File: src/rtl/sonic_pkg.sv
// Shared types and constants for the ultrasonic trig/echo link.
package sonic_pkg;

  localparam int CNT_W     = 22;  // wide enough for the longest timed state (38 ms)
  localparam int DIST_W    = 9;   // 0..511 cm
  localparam int US_PER_CM = 58;  // round-trip time per cm, also used by sonic_top

  typedef enum logic [2:0] {
    IDLE,
    TRIG_HI,
    BURST,
    ECHO,
    HOLDOFF
  } sonic_state_t;

  // Echo-high width for a distance; out-of-range (0 or > max_cm) reports no target.
  function automatic logic [CNT_W-1:0] echo_width(
    input logic [DIST_W-1:0] cm,
    input int                cyc_per_cm,
    input int                max_cm,
    input int                timeout_cyc
  );
    logic [CNT_W-1:0] w;
    if (cm != '0 && int'(cm) <= max_cm) w = CNT_W'(int'(cm) * cyc_per_cm);
    else                                w = CNT_W'(timeout_cyc);
    return w;
  endfunction

endpackage

File: src/rtl/sync_2ff.sv
// Generic 1-bit two-flop synchroniser with asynchronous active-low reset.
module sync_2ff (
  input  logic clk,
  input  logic rst,
  input  logic d,
  output logic q
);

  logic meta_reg;
  logic sync_reg;

  // Two back-to-back flops give the first stage a full cycle to settle.
  always_ff @(posedge clk or negedge rst) begin
    if (!rst) begin
      meta_reg <= 1'b0;
      sync_reg <= 1'b0;
    end else begin
      meta_reg <= d;
      sync_reg <= meta_reg;
    end
  end

  assign q = sync_reg;

endmodule

File: src/rtl/sonic_echo_emulator.sv
// HC-SR04 stand-in: answers a valid Trig pulse with an Echo pulse whose
// width encodes the programmed distance.
module sonic_echo_emulator
  import sonic_pkg::*;
#(
  parameter int CLK_HZ       = 100_000_000,
  parameter int TRIG_MIN_CYC = 1000,
  parameter int BURST_CYC    = 20000,
  parameter int CYC_PER_CM   = US_PER_CM * (CLK_HZ / 1_000_000),
  parameter int MAX_CM       = 400,
  parameter int TIMEOUT_CYC  = 3_800_000,
  parameter int HOLDOFF_CYC  = 1_000_000
) (
  input  logic              clk,
  input  logic              rst,
  input  logic              trig,
  input  logic [DIST_W-1:0] distance_cm,
  output logic              echo,
  output logic              busy,
  output logic              trig_err
);

  logic             trig_s;
  logic             trig_prev_reg;
  sonic_state_t     state_reg, state_next;
  logic [CNT_W-1:0] cnt_reg, cnt_next;
  logic [CNT_W-1:0] width_reg, width_next;
  logic             echo_reg, echo_next;
  logic             trig_err_reg, trig_err_next;

  logic trig_rise;
  logic trig_fall;
  logic cnt_last;
  logic long_enough;

  sync_2ff u_trig_sync (
    .clk (clk),
    .rst (rst),
    .d   (trig),
    .q   (trig_s)
  );

  assign trig_rise   = trig_s & ~trig_prev_reg;
  assign trig_fall   = ~trig_s & trig_prev_reg;
  assign cnt_last    = (cnt_reg == CNT_W'(1));
  assign long_enough = (cnt_reg >= CNT_W'(TRIG_MIN_CYC));

  // State, shared counter, latched width and registered outputs.
  always_ff @(posedge clk or negedge rst) begin
    if (!rst) begin
      state_reg     <= IDLE;
      cnt_reg       <= '0;
      width_reg     <= '0;
      trig_prev_reg <= 1'b0;
      echo_reg      <= 1'b0;
      trig_err_reg  <= 1'b0;
    end else begin
      state_reg     <= state_next;
      cnt_reg       <= cnt_next;
      width_reg     <= width_next;
      trig_prev_reg <= trig_s;
      echo_reg      <= echo_next;
      trig_err_reg  <= trig_err_next;
    end
  end

  // Next state plus counter/width updates; timed states count down to 1.
  always_comb begin
    state_next = state_reg;
    cnt_next   = cnt_reg;
    width_next = width_reg;
    case (state_reg)
      IDLE: begin
        // Edge-only acceptance: a Trig still high from HOLDOFF must fall first.
        if (trig_rise) begin
          state_next = TRIG_HI;
          cnt_next   = CNT_W'(1);
        end
      end
      TRIG_HI: begin
        if (trig_fall) begin
          if (long_enough) begin
            state_next = BURST;
            cnt_next   = CNT_W'(BURST_CYC);
            width_next = echo_width(distance_cm, CYC_PER_CM, MAX_CM, TIMEOUT_CYC);
          end else begin
            state_next = IDLE;
            cnt_next   = '0;
          end
        end else if (!long_enough) begin
          cnt_next = cnt_reg + CNT_W'(1);
        end
      end
      BURST: begin
        if (cnt_last) begin
          state_next = ECHO;
          cnt_next   = width_reg;
        end else begin
          cnt_next = cnt_reg - CNT_W'(1);
        end
      end
      ECHO: begin
        if (cnt_last) begin
          state_next = HOLDOFF;
          cnt_next   = CNT_W'(HOLDOFF_CYC);
        end else begin
          cnt_next = cnt_reg - CNT_W'(1);
        end
      end
      HOLDOFF: begin
        if (cnt_last) begin
          state_next = IDLE;
          cnt_next   = '0;
        end else begin
          cnt_next = cnt_reg - CNT_W'(1);
        end
      end
      default: begin
        state_next = IDLE;
        cnt_next   = '0;
      end
    endcase
  end

  // Outputs: echo/trig_err are precomputed from the next state so they leave a flop.
  always_comb begin
    echo_next     = (state_next == ECHO);
    trig_err_next = (state_reg == TRIG_HI) && trig_fall && !long_enough;
    busy          = (state_reg != IDLE);
  end

  assign echo     = echo_reg;
  assign trig_err = trig_err_reg;

endmodule
File: config.mk
export PLATFORM = asap7
export DESIGN_NAME = sonic_echo_emulator
export DESIGN_NICKNAME = d
export VERILOG_FILES = /design/src/rtl/sonic_pkg.sv /design/src/rtl/sync_2ff.sv /design/src/rtl/sonic_echo_emulator.sv
export SDC_FILE = /design/constraint.sdc
export NUM_CORES = 1
export LEC_CHECK = 0
export ABC_AREA = 1
export BUFFER_PORTS_ARGS = -buffer_cell BUFx2_ASAP7_75t_R
export CORE_MARGIN = 0.75
export CORE_UTILIZATION = 45
export CORNER = BC
export DETAILED_ROUTE_END_ITERATION = 12
export PLACE_DENSITY_LB_ADDON = 0.25
export SLEW_MARGIN = 20
export SYNTH_ARGS = -nofsm -noshare
export SYNTH_HDL_FRONTEND = slang
export SYNTH_HIERARCHICAL = 1
export SYNTH_MINIMUM_KEEP_SIZE = 0
export SYNTH_SLANG_ARGS = --single-unit
File: constraint.sdc
# times in ps, capacitances in fF
create_clock -name clk -period 520 [get_ports clk]
set_input_delay 130 -clock clk [delete_from_list [all_inputs] [get_ports clk]]
set_output_delay 130 -clock clk [all_outputs]
set_load 0.5 [all_outputs]
# Word level (Yosys, flattened, before mapping)
# Index checks and enable logic that the tools add are counted.
[classes]
n_reduce_logical = 9
n_lt_le_gt_ge = 2
muxes = 16
n_mul = 1
addsub = 2
bitwise_logic = 4
n_eq_ne = 8
[ops]
columns = ["op", "n"]
rows = [
  ["$mux 22", 7],
  ["$pmux 22 s5", 1],
  ["$add 22x1->22 const B", 1],
  ["$eq 22x1->1 const B", 1],
  ["$ge 22x10->1 const B", 1],
  ["$sub 22x1->22 const B", 1],
  ["$mul 9x10->19 const B", 1],
  ["$mux 15", 1],
  ["$mux 3", 5],
  ["$pmux 3 s5", 1],
  ["$eq 3x2->1 const B", 3],
  ["$le 9x9->1 const B", 1],
  ["$reduce_bool 9->1", 1],
  ["$eq 3x1->1 const B", 1],
  ["$eq 3x3->1 const B", 1],
  ["$logic_and 1x1->1", 3],
  ["$logic_not 3->1", 1],
  ["$ne 3x3->1 const B", 1],
  ["$reduce_and 3->1", 1],
  ["$reduce_bool 3->1", 1],
  ["$and 1x1->1", 2],
  ["$mux 2", 1],
  ["$ne 2x2->1 const B", 1],
  ["$not 1->1", 2],
  ["other kinds (2)", 2],
]
[totals]
reg_bits = 52
in_bits = 12
wordCells = 50
out_inout_bits = 3

# Longest topological paths before layout
# Gate-level depths: netlist (run 1).
[logic_depth]
word_depth = 5
depth_mapped = 19
ltp_nobuf = 18

# By module
# Netlist (run 1), hierarchy kept.
[modules_own_cells]
columns = ["module", "seq_area_each_um2", "instances", "cells_each", "area_each_um2"]
rows = [
  ["sonic_echo_emulator", 17.817, 1, 575, 70.232],
  ["sync_2ff", 0.758, 1, 5, 0.948],
]

# Worst setup path before layout (run 1)
# Ideal clock, no wire load.
[synth_timing]
kind = "input port to flip-flop"
startpoint = "in distance_cm[6]"
endpoint = "reg width_reg[16]"
path_slack_ps = 30.2
required_ps = 514.5
stages = 13
path_buffers = 1
setup_time_ps = 5.5
arrival_ps = 484.3
cell_sequence = "BUFx6f XOR2x2 FAx1 INVx1 FAx1 INVx1 FAx1 XOR2x2 AND3x1 AO21x1 XNOR2x2 OA21x2 AO21x1"
[synth_between]
elab_chain_cells = 3
word_cells_on_any_way = 5
cone_classes = "mul: 1; order compare: 1; mux: 1; reduce/logical: 2"
[synth_lines]
columns = ["item", "line", "rtl"]
rows = [
  ["start, declared", "sonic_echo_emulator.sv:17", "input logic [DIST_W-1:0] distance_cm,"],
  ["parallel branches: the longest is 2 deep, another holds $mul 9x10->19", "-", ""],
  ["$mux 22 *", "sonic_pkg.sv:24", "if (cm != '0 && int'(cm) <= max_cm) w = CNT_W'(int'(cm) * cyc_per_cm);"],
  ["end signal, assigned", "sonic_echo_emulator.sv:60", "width_reg <= width_next;"],
  ["end, declared", "sonic_echo_emulator.sv:27", "logic [CNT_W-1:0] width_reg, width_next;"],
]
# Every way passes the cells marked *.
# A chain may end at the register's enable or synchronous reset.

# Final worst setup path (run 1)
[layout_timing]
startpoint = "in distance_cm[8]"
endpoint = "reg width_reg[16]"
# The elaborated chain is that of the path after synthesis.

==> qor.csv, run 1 <==
metric,value,unit
outcome,completed,
postSynthCellCount,580,
hold_class,reg2reg,
dr_wl_m4,69,um
numPortBuffers,14,
hpwl,1.01,mm
drive_gt1_share,22.0,%
syn_area_per_cell,0.123,um^2
drt-initial-drc-count,96,
fin_crit,456,ps
arrival,487,ps
hold_violations,0,
grt_pass1_wl,2.15,mm
htree_levels,2,
max_freq,2190,MHz
grt_start_max_net_pins,50,
wl_m3,663,um
routed-via-count,4872,
endpoint_kind,register,
viasPerCell,6.72,
powerDensity,13700,mW/mm^2
placedInstanceArea,75.6,um^2
max-clock-path-buffers,2,
required,551,ps
io_pins,15,
largest_reg_flops,22,
antenna_cells,0,
ir_worst_vdd,3.11,mV
coreArea,156,um^2
synth-seq-cells,49,
syn_to_final_growth,7.35,%
crit_path_max_fanout,7,
die_area,198,um^2
cap_viol_max_count,0,
yosys_warnings,33,
start_util,45.7,%
worst_slack,63.9,ps
leakage,42.6,nW
cts_made_buffers,5,
overflow,0,
final_nets,665,
final_common_cell,INVx1,
setup_viol,0,
fin_area,76.4,um^2
fin_skew,3.46,ps
cp-start-kind,primary input,
most-common-layout-cells,"INVx1, NAND2x1, DFFASRHQNx1, TIEHIx1, NOR2x1",
cts-root-buf,BUFx4,
clock_latency,44,ps
ys_types,38,
clkTransAtPathRegs,20,ps
dp.cells,718,
dr.pass1.iters,4,
die_x,14.1,um
place_congestion,0.530,
avgRoutedWirePerCell,1.73,um
final.setup.tns,0,ps
grt_pass1_vias,4542,
die_y,14.1,um
row_count,46,
ant_nets,0,
path_class,in2reg,
total_power,1.05,mW
slew_headroom,49.6,%
cts_sinks,49,
timing_worst_slew_pin_value,161,ps
m2_length,510,um
maxSlewViolCount,0,
routed_wl,1.26,mm
dp_worst_setup_slack,16.8,ps
rsz0062_at_grt,false,
synth_area,71.2,um^2
yosysSeqAreaShare,26.1,%
cts_resized,0,
post-route-period-util,87.7,%
cts_tree,done,
grt_usage,8.22,%
finalNonFillerCells,725,
hold_buffers,0,
cts_setup_buffers,0,
drc,0,
[synth_stat cells]
| cell type | number | share of area [%] |
|---|---|---|
| INVx1 | 93 | 5.7 |
| INVx3 | 2 | 0.20 |
| AO32x1 | 2 | 0.33 |
| NAND3x1 | 5 | 1.1 |
| AND5x1 | 3 | 0.49 |
| FAx1 | 20 | 5.7 |
| NOR3x1 | 1 | 0.23 |
| AOI22x1 | 18 | 3.7 |
| DFFASRHQNx1 | 49 | 26 |
| TIEHIx1 | 2 | 0.12 |
| NOR2x2 | 2 | 0.41 |
| AND4x1 | 8 | 1.1 |
| OAI21x1 | 33 | 5.4 |
| XNOR2x2 | 8 | 1.8 |
| NAND2x1 | 50 | 6.1 |
| AO221x1 | 1 | 0.20 |
| BUFx8 | 1 | 0.25 |
| AO22x1 | 4 | 0.74 |
| NAND2x2 | 4 | 0.82 |
| AOI211x1 | 2 | 0.49 |
| OAI22x1 | 1 | 0.20 |
| BUFx4f | 1 | 0.16 |
| AND2x2 | 30 | 3.7 |
| AOI21x1 | 30 | 4.9 |
| AND3x1 | 32 | 3.9 |
| XOR2x2 | 30 | 6.8 |
| AO21x1 | 36 | 4.4 |
| OR4x1 | 6 | 0.86 |
| NOR2x1 | 47 | 5.8 |
| OR2x2 | 3 | 0.37 |
| BUFx6f | 2 | 0.41 |
| OA21x2 | 24 | 3.4 |
| OA22x2 | 3 | 0.61 |
| BUFx3 | 1 | 0.12 |
| OR5x1 | 3 | 0.49 |
| OR3x1 | 1 | 0.12 |
| BUFx2 | 17 | 1.7 |
| OA211x2 | 5 | 0.82 |
[where the power goes]
group	leakage, nW	switching [mW]	total, mW	internal (mW)
clock	0.598	0.0465	0.0796	0.0331
sequential	5.63	0.0697	0.288	0.218
combinational	36.4	0.372	0.683	0.310
total	42.6	0.489	1.05	0.562
[final timing paths]
kind                       cells past startpoint                 start  slack (ps)            end
setup reg to reg                               9            cnt_reg[8]         177     cnt_reg[7]
hold reg to reg                                1  u_trig_sync/meta_reg          36  u_trig_sync/q
max in group asynchronous                      1                   rst         372  width_reg[19]
min in group asynchronous                      1                   rst         115     cnt_reg[2]
setup / recovery                              13        distance_cm[8]          64  width_reg[16]
hold / removal                                 1  u_trig_sync/meta_reg          36  u_trig_sync/q
[routing by layer]
metal | track usage (%) | share of wire, % | vias to the layer above
M4 | 1.06 | 5.5 | 5
M7 | 0 | 0 | -
M1 | - | - | 1920
M3 | 17.8 | 53 | 157
M2 | 19.4 | 41 | 2790
M5 | 1.27 | 0.88 | 0
M6 | 0 | 0 | 0
[logic make-up (layout without fill, tap and decap cells)]
kind of cell | after synthesis | after routing | synth area share, %
simple gates | 195 | 195 | 25.6
compound gates | 159 | 159 | 25.3
buf+inv | 117 | 123 | 8.60
flops | 49 | 49 | 26.1
xor+xnor | 38 | 38 | 8.56
fa+ha+maj | 20 | 20 | 5.74
other cells | 2 | 49 | 0.123
[through the flow]
stage	hold WS (ps)	util, %
5_1_grt	36.6	49.1
3_3_place_gp	35.2	48.6
4_1_cts	35.8	49.1
2_1_floorplan	34.3	-
3_5_place_dp	35.5	48.6
6_report	35.7	49.1
[worst max-delay path: stages]
cell	delay (ps)
BUFx2	18
XOR2x2	30
FAx1	52
INVx1	14
FAx1	56
INVx1	13
FAx1	48
XOR2x2	37
AND3x1	22
AO21x1	18
XNOR2x2	22
OA21x2	15
AO21x1	11
[area by class of cell]
| class | count | area [um^2] |
|---|---|---|
| tie cells | 49 | 2.14 |
| fillers | 845 | 79.2 |
| flip-flops and latches | 49 | 18.6 |
| well taps | 92 | 2.68 |
| repair buffers | 21 | 1.63 |
| inverters | 95 | 4.21 |
| multi-input cells | 412 | 46.4 |
| clock buffers | 6 | 0.685 |
| clock inverters | 1 | 0.0875 |
(Power assumes the default switching activity.)
==> run 2, diff against run 1 <==
- CAP_MARGIN: default -> 15
- SYNTH_HIERARCHICAL: 1 -> default
- SYNTH_MINIMUM_KEEP_SIZE: 0 -> default
==> qor.csv, run 2 <==
metric,value,unit
multiInputGateArea,46.1,um^2
start_util,45.6,%
most-common-layout-cells,"INVx1, NOR2x1, DFFASRHQNx1, TIEHIx1, AND3x1",
leakage,42.6,nW
dr_wl_m4,76,um
slew_headroom,49.6,%
dp.cells,723,
dr.pass1.iters,4,
worst_slack,63.0,ps
fin_crit,457,ps
io_pins,15,
die_area,198,um^2
hpwl,1.02,mm
cts_sinks,49,
avgRoutedWirePerCell,1.72,um
cts_made_buffers,5,
synth-seq-cells,49,
setup_viol,0,
synth_area,71.0,um^2
dp_worst_setup_slack,14.4,ps
grt_start_max_net_pins,50,
routed_wl,1.26,mm
synth_area_leaders,"DFFASRHQNx1, NOR2x1, XOR2x2, OAI21x1, AND3x1",
ff2ff_setup_slack,212,ps
htree_levels,2,
hold_buffers,0,
post-route-period-util,87.9,%
finalNonFillerCells,730,
arrival,487,ps
m2_length,501,um
timing_worst_slew_pin_value,161,ps
place_congestion,0.547,
coreArea,156,um^2
yosysMostFrequentCell,INVx1,
rsz0062_at_grt,false,
die_y,14.1,um
drc,0,
hold_class,reg2reg,
drt-initial-drc-count,96,
powerDensity,13500,mW/mm^2
yosysTopAreaCellShare,26.2,%
cts_setup_buffers,0,
outcome,completed,
total_power,1.03,mW
cts_resized,0,
grt_usage,8.15,%
fin_skew,2.76,ps
hold_violations,0,
clkTransAtPathRegs,20,ps
die_x,14.1,um
nFillCells,817,
final.setup.tns,0,ps
final_common_cell,INVx1,
path_class,in2reg,
endpoint_kind,register,
cts_tree,done,
numPortBuffers,14,
max-clock-path-buffers,2,
crit_path_max_fanout,10,
required,550,ps
synthFlopType,DFFASRHQNx1,
maxSlewViolCount,0,
grt_pass1_wl,2.12,mm
cap_viol_max_count,0,
syn_area_per_cell,0.120,um^2
yosysTopAreaCell,DFFASRHQNx1,
clock_latency,44,ps
viasPerCell,6.71,
regArea,18.6,um^2
grt_pass1_vias,4620,
row_count,46,
max_freq,2190,MHz
antenna_cells,0,
routed-via-count,4897,
drive_gt1_share,21.3,%
postSynthCellCount,590,
ant_nets,0,
postSynth.asyncResetShare,100,%
ys_types,34,
cts-root-buf,BUFx4,
cp-start-kind,primary input,
yosysSeqAreaShare,26.2,%
ir_worst_vdd,2.86,mV
wl_m3,669,um
largest_reg_flops,22,
overflow,0,
final_nets,670,
yosys_warnings,1,
synth_common_cells,"INVx1, NOR2x1, DFFASRHQNx1",
syn_to_final_growth,6.98,%
## run 2: metrics by stage
step	instance area, um^2	hold slack (ps)	utilization [%]
floorplan	73.1	30.8	-
global placement	75.2	32.5	48.3
detailed placement	75.2	32.7	48.3
CTS	76.0	32.8	48.8
global route	76.0	34.4	48.8
finish	76.0	31.9	48.8
## run 2: layer usage
| metal | global-route usage, % | share of wire, % |
|---|---|---|
| M2 | 19.2 | 40 |
| M3 | 17.9 | 53 |
| M4 | 1.12 | 6.0 |
| M5 | 1.15 | 0.72 |
| M6 | 0 | 0 |
| M7 | 0 | 0 |
## run 2: critical path, stage by stage
cell,delay [ps]
BUFx2,24
XOR2x2,35
FAx1,31
INVx1,13
FAx1,30
INVx1,14
FAx1,59
FAx1,34
AND3x1,25
AO21x1,18
AO21x1,16
AND3x1,20
NOR2x1,10
AND2x2,18
OAI21x1,8
## run 2: path summary, 6_finish.rpt
| kind | startpoint | to | cells past startpoint |
|---|---|---|---|
| max in group asynchronous | rst | width_reg[5] | 1 |
| hold / removal | u_trig_sync.meta_reg | u_trig_sync.q | 1 |
| hold reg to reg | u_trig_sync.meta_reg | u_trig_sync.q | 1 |
| min in group asynchronous | rst | u_trig_sync.meta_reg | 1 |
| setup / recovery | distance_cm[1] | width_reg[18] | 15 |
| setup reg to reg | cnt_reg[13] | width_reg[21] | 7 |
## run 2: cells by family after synthesis
logic type               count (synthesis)  synth area share, %
adder cells (fa/ha/maj)                 20                 5.75
buffers and inverters                  121                 8.81
AND/OR/NAND/NOR                        208                 26.4
flip-flops                              49                 26.2
other                                    1               0.0616
XOR/XNOR                                33                 7.45
AO/OA/AOI/OAI                          158                 25.4
## run 2: report_power, final
part	switching [mW]	total [mW]	internal, mW
combinational	0.367	0.660	0.293
clock	0.0456	0.0787	0.0331
sequential	0.0744	0.290	0.216
## run 2: area by class of cell
| class | instances | share of cell area, % |
|---|---|---|
| clock buffers | 6 | 0.902 |
| multi-input cells | 419 | 60.7 |
| flip-flops and latches | 49 | 24.4 |
| inverters | 95 | 5.53 |
| tie cells | 49 | 2.82 |
| repair buffers | 19 | 1.92 |
| clock inverters | 1 | 0.115 |
| well taps | 92 | 3.53 |
==> run 3, diff against run 2 <==
- clock period: 520 -> 385 ps (I/O delays scaled with it)
==> qor.csv, run 3 (same netlist as run 2, synthesis figures left out) <==
metric,value,unit
violations,negative setup slack,
die_y,14.1,um
rsz0062_at_grt,true,
hpwl,1.07,mm
most-common-layout-cells,"INVx1, BUFx3, NOR2x1",
syn_to_final_growth,15.7,%
hold_path_startpoint,u_trig_sync.meta_reg,
drt-initial-drc-count,112,
io_pins,15,
final_common_cell,INVx1,
maxSlewViolCount,0,
worst_slack,-9.57,ps
endpoint_kind,register,
cap_viol_max_count,0,
start_util,45.6,%
htree_levels,2,
setup_viol,1,
drive_gt1_share,28.9,%
r2r_start,cnt_reg[6],
drc,0,
leakage,48.0,nW
cts_made_buffers,5,
regToRegEndpoint,cnt_reg[18],
hold_violations,0,
routed_wl,1.30,mm
arrival,426,ps
grt_start_max_net_pins,50,
die_area,198,um^2
hold_class,reg2reg,
coreArea,156,um^2
row_count,46,
powerDensity,18400,mW/mm^2
fin_crit,395,ps
place_congestion,0.535,
dr.pass1.iters,4,
die_x,14.1,um
avgRoutedWirePerCell,1.62,um
hold_buffers,0,
numPortBuffers,14,
total_power,1.51,mW
final_nets,737,
crit_path_max_fanout,3,
cts_sinks,49,
crit_start,distance_cm[5],
hold_depth,1,
overflow,0,
clock_latency,47,ps
cts_tree,done,
multiInputGateArea,46.1,um^2
path_class,in2reg,
viasPerCell,6.47,
max_freq,2530,MHz
largest_reg_flops,22,
routed-via-count,5162,
required,417,ps
dp.cells,782,
regArea,18.6,um^2
grt_pass1_vias,4935,
timing_worst_slew_pin_value,160,ps
slew_headroom,50.0,%
cp-start-kind,primary input,
finalNonFillerCells,798,
post-route-period-util,102,%
ff2ff_setup_slack,80,ps
clkTransAtPathRegs,21,ps
outcome,finished with violations,
worstHoldEndpoint,u_trig_sync.q,
antenna_cells,0,
max-clock-path-buffers,2,
ir_worst_vdd,4.34,mV
ant_nets,0,
grt_pass1_wl,2.20,mm
nFillCells,847,
cts-root-buf,BUFx4,
fin_skew,5.49,ps
grt_usage,8.45,%
reg2reg_depth,10,
[run 3: changes by cell type in the layout (fill, tap and decap cells not counted), sizes merged]
cell	previous run	this run
BUF	25	91
INV	96	98
[run 3: per-layer routing]
metal | up-vias | routed length (um) | GRT usage (%)
M4 | 13 | 82 | 0.996
M6 | 0 | 0 | 0
M1 | 2062 | - | -
M2 | 2859 | 476 | 18.6
M5 | 0 | 20 | 1.66
M7 | - | 0 | 0
M3 | 228 | 715 | 19.3
[run 3: what timing repair did]
| action | CTS | global route |
|---|---|---|
| endpoints found under the hold margin | 0 | 0 |
| setup buffers | 6 | 3 |
| pin swaps | 21 | 25 |
| resized for setup | 7 | 0 |
| endpoints found under the setup margin | 3 | 5 |
[run 3: area by class of cell]
type | instances | area share [%]
flip-flops and latches | 49 | 22.6
clock inverters | 3 | 0.355
repair buffers | 86 | 9.30
clock buffers | 5 | 0.621
well taps | 92 | 3.26
inverters | 95 | 5.11
multi-input cells | 419 | 56.1
tie cells | 49 | 2.61
[run 3: report_power, final]
part           internal, mW  leakage, nW  switching, mW
logic                 0.492         41.8          0.519
clock network        0.0375        0.609         0.0696
registers             0.292         5.62          0.100
total                 0.821         48.0          0.688
[run 3: worst max path at each step]
stage               cells past startpoint  slack (ps)             to
floorplan                              14         -75  width_reg[18]
global placement                       15         -63  width_reg[18]
detailed placement                     15         -69  width_reg[18]
CTS                                    16         -13  width_reg[18]
global route                           16         -19  width_reg[18]
finish                                 16         -10  width_reg[18]
[run 3: critical path: stages]
cell     delay, ps
BUFx6f          10
XOR2x2          25
XOR2x2          27
FAx1            31
INVx1           14
FAx1            45
FAx1            24
INVx1           17
FAx1            23
AND3x1          26
AO21x1          16
AO21x1          16
AND3x1          20
NOR2x1          10
AND2x2          16
OAI21x1          8
[run 3: per-stage QoR]
stage | utilization (%) | setup TNS [ps] | setup slack, ps | hold slack, ps | area (um^2)
2_1_floorplan | - | -365 | -74.8 | 30.8 | 73.6
3_3_place_gp | 51.7 | -341 | -62.7 | 32.1 | 80.4
3_5_place_dp | 51.7 | -403 | -69.3 | 32.2 | 80.4
4_1_cts | 52.7 | -13.1 | -13.1 | 32.6 | 81.9
5_1_grt | 52.8 | -33.7 | -19.4 | 33.8 | 82.2
6_report | 52.8 | -9.57 | -9.57 | 32.1 | 82.2
